## src/rtl/uart_rx_pkg.sv

```systemverilog
// Shared UART receive definitions: frame state codes and the data-bit count helper.
package uart_rx_pkg;

   typedef enum logic [3:0] {
      RX_IDLE       = 4'd0,
      RX_START_BIT  = 4'd1,
      RX_DATA_BIT_0 = 4'd2,
      RX_DATA_BIT_1 = 4'd3,
      RX_DATA_BIT_2 = 4'd4,
      RX_DATA_BIT_3 = 4'd5,
      RX_DATA_BIT_4 = 4'd6,
      RX_DATA_BIT_5 = 4'd7,
      RX_DATA_BIT_6 = 4'd8,
      RX_DATA_BIT_7 = 4'd9,
      RX_PARITY_BIT = 4'd10,
      RX_STOP_BIT   = 4'd11
   } rx_state_t;

   // State code of the last data bit: once its sample is taken, all bits are received.
   function automatic logic [3:0] all_bits_received(input int data_width);
      return 4'(int'(RX_DATA_BIT_0) + data_width - 1);
   endfunction

endpackage

```

## src/rtl/uart_rx_sequencer_if.sv

```systemverilog
// Receive-side word handshake between the UART sequencer and its consumer.
interface uart_rx_sequencer_if #(
   parameter int DATA_WIDTH = 8
);
   logic [DATA_WIDTH-1:0] rx_data;
   logic                  rx_valid;
   logic                  rx_ready;
   logic                  parity_error;
   logic                  framing_error;
   logic                  overrun_error;

   modport master (
      output rx_data, rx_valid, parity_error, framing_error, overrun_error,
      input  rx_ready
   );

   modport slave (
      input  rx_data, rx_valid, parity_error, framing_error, overrun_error,
      output rx_ready
   );
endinterface

```

## src/rtl/uart_rx_oversample_counter.sv

```systemverilog
// Oversample counter and mid-bit sampling strobe for the UART receiver.
module uart_rx_oversample_counter
   import uart_rx_pkg::*;
#(
   parameter int OVERSAMPLE = 16
) (
   input  logic      clk,
   input  logic      reset,
   input  logic      baud_tick,
   input  logic      serial_in_synced,
   input  rx_state_t state,
   output logic      sampling_strobe
);

   localparam int             CW   = $clog2(OVERSAMPLE);
   localparam logic [CW-1:0]  MID  = CW'(OVERSAMPLE / 2 - 1);
   localparam logic [CW-1:0]  LAST = CW'(OVERSAMPLE - 1);

   logic [CW-1:0] count;

   // Restart the bit timebase on a falling line seen in idle, otherwise count baud ticks.
   always_ff @(posedge clk) begin
      if (reset) begin
         count <= '0;
      end else if (state == RX_IDLE && !serial_in_synced) begin
         count <= '0;
      end else if (baud_tick) begin
         count <= (count == LAST) ? '0 : count + 1'b1;
      end
   end

   // Mid-bit strobe; suppressed in idle so a stray count match never samples.
   always_comb begin
      sampling_strobe = !reset && baud_tick && (count == MID) && (state != RX_IDLE);
   end

endmodule

```

## src/rtl/uart_rx_sequencer.sv

```systemverilog
// UART receive frame sequencer: frame FSM, data shift register and one-word output buffer.
module uart_rx_sequencer
   import uart_rx_pkg::*;
#(
   parameter int INPUT_DATA_WIDTH = 8,
   parameter int PARITY_ENABLED   = 1,
   parameter int PARITY_ODD       = 0,
   parameter int OVERSAMPLE       = 16
) (
   input  logic                 clk,
   input  logic                 reset,
   input  logic                 baud_tick,
   input  logic                 serial_in_synced,
   input  logic                 start_detected,
   output logic [3:0]           state,
   output logic                 sampling_strobe,
   uart_rx_sequencer_if.master  rx_bus
);

   localparam logic [3:0] LAST_DATA = all_bits_received(INPUT_DATA_WIDTH);

   rx_state_t                   state_q;
   rx_state_t                   state_d;
   logic                        shift_en;
   logic                        parity_en;
   logic                        frame_done;
   logic [INPUT_DATA_WIDTH-1:0] shift_reg;
   logic                        parity_flag;
   logic [INPUT_DATA_WIDTH-1:0] data_q;
   logic                        valid_q;
   logic                        perr_q;
   logic                        ferr_q;
   logic                        overrun_q;

   uart_rx_oversample_counter #(
      .OVERSAMPLE(OVERSAMPLE)
   ) u_counter (
      .clk              (clk),
      .reset            (reset),
      .baud_tick        (baud_tick),
      .serial_in_synced (serial_in_synced),
      .state            (state_q),
      .sampling_strobe  (sampling_strobe)
   );

   // Frame state register.
   always_ff @(posedge clk) begin
      if (reset) begin
         state_q <= RX_IDLE;
      end else begin
         state_q <= state_d;
      end
   end

   // Next-state and per-bit datapath enables; every transition after idle waits for the mid-bit strobe.
   always_comb begin
      state_d    = state_q;
      shift_en   = 1'b0;
      parity_en  = 1'b0;
      frame_done = 1'b0;
      case (state_q)
         RX_IDLE: begin
            if (!serial_in_synced) begin
               state_d = RX_START_BIT;
            end
         end
         RX_START_BIT: begin
            if (sampling_strobe) begin
               state_d = (!serial_in_synced && start_detected) ? RX_DATA_BIT_0 : RX_IDLE;
            end
         end
         RX_DATA_BIT_0, RX_DATA_BIT_1, RX_DATA_BIT_2, RX_DATA_BIT_3,
         RX_DATA_BIT_4, RX_DATA_BIT_5, RX_DATA_BIT_6, RX_DATA_BIT_7: begin
            if (sampling_strobe) begin
               shift_en = 1'b1;
               if (state_q == LAST_DATA) begin
                  state_d = (PARITY_ENABLED != 0) ? RX_PARITY_BIT : RX_STOP_BIT;
               end else begin
                  state_d = rx_state_t'(state_q + 4'd1);
               end
            end
         end
         RX_PARITY_BIT: begin
            if (sampling_strobe) begin
               parity_en = 1'b1;
               state_d   = RX_STOP_BIT;
            end
         end
         RX_STOP_BIT: begin
            if (sampling_strobe) begin
               frame_done = 1'b1;
               state_d    = RX_IDLE;
            end
         end
         default: begin
            state_d = RX_IDLE;
         end
      endcase
   end

   // Shift data in LSB-first and evaluate parity against the received word.
   always_ff @(posedge clk) begin
      if (reset) begin
         shift_reg   <= '0;
         parity_flag <= 1'b0;
      end else begin
         if (state_q == RX_START_BIT) begin
            parity_flag <= 1'b0;
         end
         if (shift_en) begin
            shift_reg <= {serial_in_synced, shift_reg[INPUT_DATA_WIDTH-1:1]};
         end
         if (parity_en) begin
            parity_flag <= (^shift_reg) ^ serial_in_synced ^ 1'(PARITY_ODD);
         end
      end
   end

   // Output buffer: load a finished frame when the slot is free or being drained, else flag overrun.
   always_ff @(posedge clk) begin
      if (reset) begin
         data_q    <= '0;
         valid_q   <= 1'b0;
         perr_q    <= 1'b0;
         ferr_q    <= 1'b0;
         overrun_q <= 1'b0;
      end else begin
         overrun_q <= 1'b0;
         if (frame_done) begin
            if (!valid_q || rx_bus.rx_ready) begin
               data_q  <= shift_reg;
               perr_q  <= parity_flag;
               ferr_q  <= !serial_in_synced;
               valid_q <= 1'b1;
            end else begin
               overrun_q <= 1'b1;
            end
         end else if (valid_q && rx_bus.rx_ready) begin
            valid_q <= 1'b0;
         end
      end
   end

   assign state                = state_q;
   assign rx_bus.rx_data       = data_q;
   assign rx_bus.rx_valid      = valid_q;
   assign rx_bus.parity_error  = perr_q;
   assign rx_bus.framing_error = ferr_q;
   assign rx_bus.overrun_error = overrun_q;

endmodule

```

## src/flat_wrapper.sv

```systemverilog
// flat-port wrapper written by rule: the top's interface ports become plain ports
module uart_rx_sequencer_flat import uart_rx_pkg::*;
#(
   parameter int INPUT_DATA_WIDTH = 8,
   parameter int PARITY_ENABLED   = 1,
   parameter int PARITY_ODD       = 0,
   parameter int OVERSAMPLE       = 16
)
  (clk, reset, baud_tick, serial_in_synced, start_detected, state, sampling_strobe, rx_bus_rx_data, rx_bus_rx_valid, rx_bus_parity_error, rx_bus_framing_error, rx_bus_overrun_error, rx_bus_rx_ready);
  uart_rx_sequencer_if #(.DATA_WIDTH((8))) rx_bus_i ();
  input  logic clk;
  input  logic reset;
  input  logic baud_tick;
  input  logic serial_in_synced;
  input  logic start_detected;
  output logic [3:0] state;
  output logic sampling_strobe;
  output wire logic [$bits(rx_bus_i.rx_data)-1:0] rx_bus_rx_data;
  output wire logic [$bits(rx_bus_i.rx_valid)-1:0] rx_bus_rx_valid;
  output wire logic [$bits(rx_bus_i.parity_error)-1:0] rx_bus_parity_error;
  output wire logic [$bits(rx_bus_i.framing_error)-1:0] rx_bus_framing_error;
  output wire logic [$bits(rx_bus_i.overrun_error)-1:0] rx_bus_overrun_error;
  input wire logic [$bits(rx_bus_i.rx_ready)-1:0] rx_bus_rx_ready;
  assign rx_bus_rx_data = rx_bus_i.rx_data;
  assign rx_bus_rx_valid = rx_bus_i.rx_valid;
  assign rx_bus_parity_error = rx_bus_i.parity_error;
  assign rx_bus_framing_error = rx_bus_i.framing_error;
  assign rx_bus_overrun_error = rx_bus_i.overrun_error;
  assign rx_bus_i.rx_ready = rx_bus_rx_ready;
  uart_rx_sequencer #(.INPUT_DATA_WIDTH(INPUT_DATA_WIDTH), .PARITY_ENABLED(PARITY_ENABLED), .PARITY_ODD(PARITY_ODD), .OVERSAMPLE(OVERSAMPLE)) u_core (.clk(clk), .reset(reset), .baud_tick(baud_tick), .serial_in_synced(serial_in_synced), .start_detected(start_detected), .state(state), .sampling_strobe(sampling_strobe), .rx_bus(rx_bus_i));
endmodule
```

## config.mk

```make
export PLATFORM = asap7
export DESIGN_NAME = uart_rx_sequencer_flat
export DESIGN_NICKNAME = d
export VERILOG_FILES = /design/src/rtl/uart_rx_pkg.sv /design/src/rtl/uart_rx_sequencer_if.sv /design/src/rtl/uart_rx_oversample_counter.sv /design/src/rtl/uart_rx_sequencer.sv /design/src/flat_wrapper.sv
export SDC_FILE = /design/constraint.sdc
export NUM_CORES = 1
export LEC_CHECK = 0
export BUFFER_PORTS_ARGS = -buffer_cell BUFx2_ASAP7_75t_R
export CAP_MARGIN = 10
export CORE_AREA = 0.5 0.5 6.8 7
export CORNER = BC
export DETAILED_ROUTE_END_ITERATION = 12
export DIE_AREA = 0 0 7.3 7.5
export MAX_ROUTING_LAYER = M5
export PLACE_DENSITY = 0.78
export SYNTH_ARGS = -nofsm -noshare
export SYNTH_HDL_FRONTEND = slang
export SYNTH_SLANG_ARGS = --single-unit
```

## constraint.sdc

```tcl
# times in ps, capacitances in fF
create_clock -name clk -period 240 [get_ports clk]
set_input_delay 48 -clock clk [delete_from_list [all_inputs] [get_ports clk]]
set_output_delay 48 -clock clk [all_outputs]
set_load 2 [all_outputs]
```

==> results_dict.tcl, run 1 <==
set metrics [dict create \
    area_growth_pct 14.9 \
    seq_area_sq_um 8.46 \
    grt_use_total_pct 10.2 \
    overflow 0 \
    yosysMostFrequentCell "DFFHQNx1" \
    critPathBufInv 1 \
    clk_pin_slew_worst_paths_ps 20 \
    clkLatencyLatePin_ps 37 \
    drv_slew 0 \
    num_rows 23 \
    placed_area_sq_um 23.5 \
    hold_violations 0 \
    max_freq_ghz 4.32 \
    rsz0062_at_grt "no" \
    routed_wl_um 316 \
    period_minus_slack_ps 232 \
    dp_cells 221 \
    synth_comb_area_leader "simple AND/OR/NAND/NOR gates" \
    port_buffers 22 \
    wl_m3_um 155 \
    clk_path_buf_depth 2 \
    fin_nets 188 \
    fin_cells 229 \
    crit_path_max_incr_delay_ps 50 \
    critPathSlowestCell "OR5x2" \
    cts_resized 0 \
    first_global_vias 1330 \
    postCtsSetupRepairBufs 0 \
    hpwl_um 245 \
    synthArstFlopShare_pct 0 \
    synth_area_per_cell_sq_um 0.134 \
    fin_worst_skew_ps 2.67 \
    cts_root_buffer "BUFx2" \
    cts_sinks 29 \
    relSlewSlack_pct 79.5 \
    crit_fanout 6 \
    synth_top_cell_by_area "DFFHQNx1" \
    criticalPathCategory "flip-flop to output port" \
    p_leak_nw 16.4 \
    drc_errors 0 \
    yosys-top-cells-area "DFFHQNx1 40%, OA211x2 10%, NAND2x1 8.7%" \
    cts_max_level 2 \
    hp-class "primary input to flip-flop" \
    cts_buffers 5 \
    ys_seq_area_share_pct 39.8 \
    irDropWorstVdd_uv 3900 \
    post-route-util_pct 63.3 \
    m4_length_um 25 \
    multi_input_area_sq_um 10.5 \
    synth_xor_area_share_pct 9.13 \
    synth_nets 164 \
    floorplan.core_area_sq_um 38.6 \
    outcome "complete, no violations" \
    insertedDiodeCount 0 \
    drt_first_pass_iters 4 \
    worst_pin_slew_ps 65.5 \
    wl_m2_um 122 \
    cts_tree "done" \
    arrival_ps 184 \
    cp_top_family "simple AND/OR/NAND/NOR gates" \
    setup_violations 0 \
    yosysUniqueCellTypes 29 \
    cts_hold_buffers 0 \
    fp.dieW_um 7.30 \
    critPathRequiredTime_ps 192 \
    grt_pass1_wl_um 528 \
    drv_cap 0 \
    antenna_left 0 \
    synth_compound_area_share_pct 16.4 \
    setup_tns_ps 0 \
    viasPerCell 5.91 \
    crit_path_start_kind "flip-flop" \
    synth_top_area_share_pct 39.8 \
    drive_gt1_share_pct 45.9 \
    drt_iter0_markers 14 \
    die-area_sq_um 54.8 \
    endpoint_kind "output port" \
    fin_crit_sh_pct 96.5 \
    postLayoutCellArea_sq_um 24.4 \
    io_pins 23 \
    ys_warn_count 1 \
    gp_congestion 0.490 \
    synth_common_cells "29 x DFFHQNx1, 23 x INVx1, 21 x NAND2x1, 19 x OA211x2, 10 x XNOR2x2" \
    nFillCells 206 \
    initial_core_util_pct 55.0 \
    wire_per_inst_um 1.38 \
    power_density_nw_per_um2 16500 \
    syn_area_sq_um 21.2 \
    synthAdderAreaFrac_pct 0 \
    grt_max_degree 24 \
    ys_ff_latch 29 \
    die_h_um 7.50 \
    synthSimpleGateAreaFrac_pct 24.0 \
    via_count 1353 \
    syn_inst 158 \
    worstPathCellList "OR2x2, OR5x2, NOR2x1, BUFx2" \
    synth_flop_cell "DFFHQNx1" \
]
-- path summary, 6_finish.rpt --
kind	depth (start not counted)	slack, ps	end	startpoint
setup / recovery	4	8	sampling_strobe	u_core.u_counter.count[1]$_SDFFE_PP0P_
hold reg to reg	2	48	u_core.u_counter.count[2]$_SDFFE_PP0P_	u_core.u_counter.count[2]$_SDFFE_PP0P_
setup reg to reg	5	50	u_core.shift_reg[4]$_SDFFE_PP0P_	u_core.u_counter.count[1]$_SDFFE_PP0P_
hold / removal	2	23	u_core.rx_bus.rx_valid$_SDFFE_PP0P_	reset
-- metal layers --
metal | vias to the layer above | global-route usage [%] | share of wire [%]
M7 | - | - | 0
M6 | 0 | - | 0
M5 | 0 | 3.27 | 3.8
M4 | 20 | 3.76 | 7.9
M3 | 68 | 14.9 | 49
M2 | 701 | 16.6 | 39
M1 | 564 | - | -
-- report_power, final --
part           total, mW  switching [mW]  internal [mW]
combinational     0.0525          0.0250         0.0274
clock              0.152          0.0632         0.0891
sequential         0.197         0.00846          0.188
total              0.401          0.0967          0.305
-- cell families after synthesis --
logic type,count (synthesis)
simple gates,53
flops,29
xor+xnor,12
compound gates,30
buf+inv,34
-- stage by stage --
step                hold WS [ps]  setup WS, ps  total power [mW]
finish                      22.5          8.29             0.401
global route                20.5          1.45             0.411
CTS                         21.5          7.38             0.403
detailed placement          48.2          36.6             0.256
global placement            47.6          39.7             0.255
floorplan                   42.7          50.6             0.246
-- cells in the final DEF, fill, tap and decap left out, types with 2 or more instances in the layout --
master	count
AND2x2	5
AND3x1	9
AND4x1	3
AO21x1	2
AOI211x1	2
BUFx12	2
BUFx2	28
DFFHQNx1	29
INVx1	23
INVx3	2
NAND2x1	21
NOR2x1	2
OA211x2	19
OA21x2	5
OR2x2	5
OR3x1	3
XNOR2x2	10
-- area by class of cell --
| type | instances | share of cell area [%] |
|---|---|---|
| Clock buffer | 8 | 3.71 |
| Sequential cell | 29 | 34.7 |
| Multi-Input combinational cell | 95 | 43.1 |
| Inverter | 27 | 5.50 |
| Timing Repair Buffer | 24 | 7.53 |
| Tap cell | 46 | 5.50 |
-- worst reg2reg max path, delay by kind of cell (launching register included) --
| kind | cells | stage delay [ps] |
|---|---|---|
| AOI/OAI and AO/OA | 1 | 21 |
| and+or+nand+nor | 4 | 113 |
| DFF | 1 | 49 |
Power figures use the tool's default switching activity.
==> run 2, diff against run 1 <==
--- a/config.mk
+++ b/config.mk
@@ -7,10 +7,10 @@
 export LEC_CHECK = 0
 export BUFFER_PORTS_ARGS = -buffer_cell BUFx2_ASAP7_75t_R
 export CAP_MARGIN = 10
-export CORE_AREA = 0.5 0.5 6.8 7
+export CORE_AREA = 1 1 7.3 7.5
 export CORNER = BC
 export DETAILED_ROUTE_END_ITERATION = 12
-export DIE_AREA = 0 0 7.3 7.5
+export DIE_AREA = 0 0 8.3 8.5
 export MAX_ROUTING_LAYER = M5
 export PLACE_DENSITY = 0.78
 export SYNTH_ARGS = -nofsm -noshare
==> constraint.sdc (replaced) <==
# times in ps, capacitances in fF
create_clock -name clk -period 227 [get_ports clk]
set_input_delay 45.4 -clock clk [delete_from_list [all_inputs] [get_ports clk]]
set_output_delay 45.4 -clock clk [all_outputs]
set_load 2 [all_outputs]
==> results_dict.tcl, run 2 (synthesis gave the netlist of run 1 again) <==
set metrics [dict create \
    setup_violations 0 \
    worstPathCellList "OR2x2, OR5x2, NOR2x1, BUFx2" \
    grt_pass1_wl_um 563 \
    drt_first_pass_iters 3 \
    seq_area_sq_um 8.46 \
    cts_root_buffer "BUFx2" \
    timing.rr.start "u_core.u_counter.count[1]$_SDFFE_PP0P_" \
    max_freq_ghz 4.49 \
    first_global_vias 1326 \
    drive_gt1_share_pct 46.8 \
    drv_slew 0 \
    num_rows 23 \
    overflow 0 \
    cts_tree "done" \
    die-area_sq_um 70.6 \
    relSlewSlack_pct 80.4 \
    port_buffers 22 \
    cts_hold_buffers 0 \
    multi_input_area_sq_um 10.5 \
    routed_wl_um 329 \
    worst_slack_ps 4.12 \
    worst_hold_slack_ps 19.7 \
    wire_per_inst_um 1.42 \
    p_leak_nw 16.6 \
    pre_cts_ws_ps 24.7 \
    io_pins 23 \
    drc_errors 0 \
    hold_violations 0 \
    initial_core_util_pct 54.6 \
    reg2reg_depth 7 \
    fp.dieW_um 8.30 \
    fin_worst_skew_ps 2.99 \
    regToRegSetupSlack_ps 35 \
    worst_pin_slew_ps 62.7 \
    crit_path_start_kind "flip-flop" \
    gp_congestion 0.500 \
    cts_sinks 29 \
    critPathSlowestCell "OR5x2" \
    antenna_left 0 \
    endpoint_kind "output port" \
    grt_max_degree 24 \
    layout_commonest_cell "DFFHQNx1" \
    drt_iter0_markers 46 \
    crit_end "sampling_strobe" \
    placed_area_sq_um 23.4 \
    fin_crit_sh_pct 98.2 \
    fin_nets 191 \
    hp-class "primary input to flip-flop" \
    floorplan.core_area_sq_um 38.9 \
    crit_fanout 6 \
    critPathBufInv 1 \
    clk_path_buf_depth 2 \
    period_minus_slack_ps 223 \
    irDropWorstVdd_uv 4630 \
    postLayoutCellArea_sq_um 24.5 \
    min-delay-start "reset" \
    nFillCells 212 \
    outcome "complete, no violations" \
    cts_max_level 2 \
    criticalPathCategory "flip-flop to output port" \
    crit_path_max_incr_delay_ps 50 \
    die_h_um 8.50 \
    critical_path_depth 4 \
    via_count 1352 \
    grt_use_total_pct 8.40 \
    viasPerCell 5.83 \
    area_growth_pct 15.5 \
    cts_buffers 5 \
    arrival_ps 177 \
    hpwl_um 252 \
    critPathRequiredTime_ps 182 \
    rr_endpoint "u_core.rx_bus.rx_data[1]$_SDFFE_PP0P_" \
    power_density_nw_per_um2 16800 \
    insertedDiodeCount 0 \
    cp_top_family "simple AND/OR/NAND/NOR gates" \
    crit_start "u_core.u_counter.count[2]$_SDFFE_PP0P_" \
    setup_tns_ps 0 \
    layout_common_cells "29 x DFFHQNx1, 27 x BUFx2, 23 x INVx1" \
    drv_cap 0 \
    clkLatencyLatePin_ps 37 \
    clk_pin_slew_worst_paths_ps 21 \
]
run 2: worst min-delay path by stage:
stage	cells after the start	slack, ps	end
after floorplan	1	40	u_core.rx_bus.rx_valid$_SDFFE_PP0P_
after global placement	2	48	u_core.u_counter.count[2]$_SDFFE_PP0P_
after detailed placement	2	48	u_core.u_counter.count[2]$_SDFFE_PP0P_
after CTS	2	19	u_core.rx_bus.rx_valid$_SDFFE_PP0P_
after global routing	2	18	u_core.rx_bus.rx_valid$_SDFFE_PP0P_
final	2	20	u_core.rx_bus.rx_valid$_SDFFE_PP0P_
run 2: area by class of cell:
type / instances / share of cell area [%]
tap: 46 / 5.47
sequential: 29 / 34.5
clock buffer: 8 / 3.39
inverter: 27 / 5.47
multi-input combinational: 95 / 42.9
timing repair buffer: 27 / 8.32
run 2: power by group:
part | total (mW) | internal [mW] | switching (mW) | leakage (nW)
Sequential | 0.207 | 0.199 | 0.00834 | 4.78
Combinational | 0.0571 | 0.0295 | 0.0276 | 11.2
Clock | 0.148 | 0.0802 | 0.0678 | 0.620
Total | 0.412 | 0.309 | 0.104 | 16.6
run 2: per-layer routing:
metal / share of wire, % / vias up / track usage, % / routed length (um)
M1: - / 571 / - / -
M2: 40 / 706 / 13.1 / 130
M3: 49 / 52 / 12.6 / 162
M4: 6.7 / 23 / 2.86 / 22
M5: 4.6 / 0 / 3.01 / 15
M6: 0 / 0 / - / 0
M7: 0 / - / - / 0
run 2: per-stage QoR:
step	total power [mW]	std cells	utilization (%)
2_1_floorplan	0.260	158	-
3_3_place_gp	0.270	221	60.2
3_5_place_dp	0.271	221	60.2
4_1_cts	0.413	230	62.6
5_1_grt	0.421	232	63.0
6_report	0.412	232	63.0
run 2: what timing repair did:
| item | in CTS | in global routing |
|---|---|---|
| hold endpoints to repair | 0 | 0 |
| resized for setup | 0 | 0 |
| setup buffers | 1 | 2 |
| endpoints found under the setup margin | 1 | 1 |
==> run 3, diff against run 2 <==
--- a/config.mk
+++ b/config.mk
@@ -11,8 +11,7 @@
 export CORNER = BC
 export DETAILED_ROUTE_END_ITERATION = 12
 export DIE_AREA = 0 0 8.3 8.5
-export MAX_ROUTING_LAYER = M5
-export PLACE_DENSITY = 0.78
+export PLACE_DENSITY = 0.86
 export SYNTH_ARGS = -nofsm -noshare
 export SYNTH_HDL_FRONTEND = slang
 export SYNTH_SLANG_ARGS = --single-unit
==> results_dict.tcl, run 3 (synthesis gave the netlist of run 1 again) <==
set metrics [dict create \
    die_h_um 8.50 \
    cts_buffers 5 \
    worst_slack_ps 7.32 \
    wire_per_inst_um 1.39 \
    switching_power_uw 103 \
    pre_cts_ws_ps 27.4 \
    cts_tree "done" \
    overflow 0 \
    gp_congestion 0.516 \
    critPathBufInv 1 \
    routed_wl_um 322 \
    relSlewSlack_pct 80.4 \
    drt_first_pass_iters 2 \
    insertedDiodeCount 0 \
    postCtsSetupRepairBufs 2 \
    antenna_left 0 \
    crit_path_start_kind "flip-flop" \
    port_buffers 22 \
    fin_worst_skew_ps 3.04 \
    drc_errors 0 \
    drv_cap 0 \
    power_density_nw_per_um2 16800 \
    outcome "complete, no violations" \
    cts_max_level 2 \
    viasPerCell 5.87 \
    clkLatencyLatePin_ps 36 \
    area_growth_pct 15.4 \
    layout_commonest_cell "DFFHQNx1" \
    cts_resized 0 \
    irDropWorstVdd_uv 5660 \
    clkPwrFrac_pct 35.8 \
    via_count 1355 \
    p_leak_nw 16.6 \
    grt_use_total_pct 6.16 \
    fin_nets 190 \
    power.internal_uw 309 \
    crit_fanout 6 \
    post-route-util_pct 63.0 \
    period_minus_slack_ps 220 \
    num_rows 23 \
    worst_hold_slack_ps 19.7 \
    drt_iter0_markers 30 \
    cts_hold_buffers 0 \
    initial_core_util_pct 54.6 \
    seqPwrFrac_pct 50.4 \
    max_freq_ghz 4.55 \
    hpwl_um 246 \
    worst_pin_slew_ps 62.8 \
    fp.dieW_um 8.30 \
    clk_path_buf_depth 2 \
    drive_gt1_share_pct 46.5 \
    grt_pass1_wl_um 546 \
    endpoint_kind "output port" \
    cts_root_buffer "BUFx2" \
    grt_max_degree 24 \
    hp-class "primary input to flip-flop" \
    floorplan.core_area_sq_um 38.9 \
    drv_slew 0 \
    power.share.combinational_pct 13.8 \
    critPathSlowestCell "OR5x2" \
    swShare_pct 25.0 \
    crit_path_max_incr_delay_ps 49 \
    first_global_vias 1281 \
    cp_top_family "simple AND/OR/NAND/NOR gates" \
    setup_violations 0 \
    die-area_sq_um 70.6 \
    worstPathCellList "OR2x2, OR5x2, NOR2x1, BUFx2" \
    cts_sinks 29 \
    setup_tns_ps 0 \
    critPathRequiredTime_ps 182 \
    criticalPathCategory "flip-flop to output port" \
    hold_violations 0 \
    io_pins 23 \
    layout_common_cells "29 x DFFHQNx1, 27 x BUFx2, 23 x INVx1" \
    nFillCells 198 \
    power_uw 412 \
    rsz0062_at_grt "no" \
    clk_pin_slew_worst_paths_ps 21 \
    fin_crit_sh_pct 96.8 \
    arrival_ps 174 \
]
==> run 3: cell count changes in the layout (fill, tap and decap cells not counted) <==
| cell | before | now |
|---|---|---|
| BUFx6f | 0 | 1 |
| BUFx3 | 5 | 3 |
==> run 3: power groups by stage <==
stage	Sequential [mW]	Clock (mW)	Combinational [mW]
CTS	0.207	0.149	0.0566
detailed placement	0.215	0	0.0554
global placement	0.215	0	0.0546
finish	0.207	0.147	0.0567
global route	0.208	0.155	0.0590
floorplan	0.215	0	0.0458
==> run 3: worst reg2reg max path, stage by stage (launching register included) <==
cell      delay (ps)
DFFHQNx1          40
BUFx3             18
NOR2x1            10
AND5x2            36
AND3x1            23
BUFx6f            19
OR2x2             17
OA211x2           19
==> run 3: routing by layer <==
| layer | share of wire (%) | track usage, % | wire [um] | vias up |
|---|---|---|---|---|
| M6 | 0 | 0 | 0 | 0 |
| M1 | - | - | - | 568 |
| M5 | 3.7 | 2.31 | 12 | 0 |
| M3 | 48 | 12.3 | 153 | 54 |
| M2 | 40 | 12.7 | 128 | 716 |
| M4 | 8.4 | 2.92 | 27 | 17 |
| M7 | 0 | 0 | 0 | - |
==> run 3: final cells by class <==
cell class              instances  area, sq um  area share, %
well taps                      46         1.34           5.48
clock buffers                   8        0.831           3.39
inverters                      27         1.34           5.48
flip-flops and latches         29         8.46           34.5
multi-input cells              95         10.5           42.9
repair buffers                 26         2.01           8.21
==> run 3: per-stage QoR <==
stage / cell area, sq um / std cells
floorplan: 21.2 / 158
global placement: 23.5 / 221
detailed placement: 23.5 / 221
CTS: 24.5 / 231
global route: 24.5 / 231
finish: 24.5 / 231
==> run 3: final timing paths <==
path | cells past startpoint | slack, ps | end | start
setup / recovery | 4 | 7 | sampling_strobe | u_core.u_counter.count[2]$_SDFFE_PP0P_
hold reg to reg | 2 | 52 | u_core.rx_bus.rx_data[2]$_SDFFE_PP0P_ | u_core.rx_bus.rx_data[2]$_SDFFE_PP0P_
hold / removal | 2 | 20 | u_core.rx_bus.rx_valid$_SDFFE_PP0P_ | reset
setup reg to reg | 7 | 38 | u_core.rx_bus.framing_error$_SDFFE_PP0P_ | u_core.u_counter.count[1]$_SDFFE_PP0P_
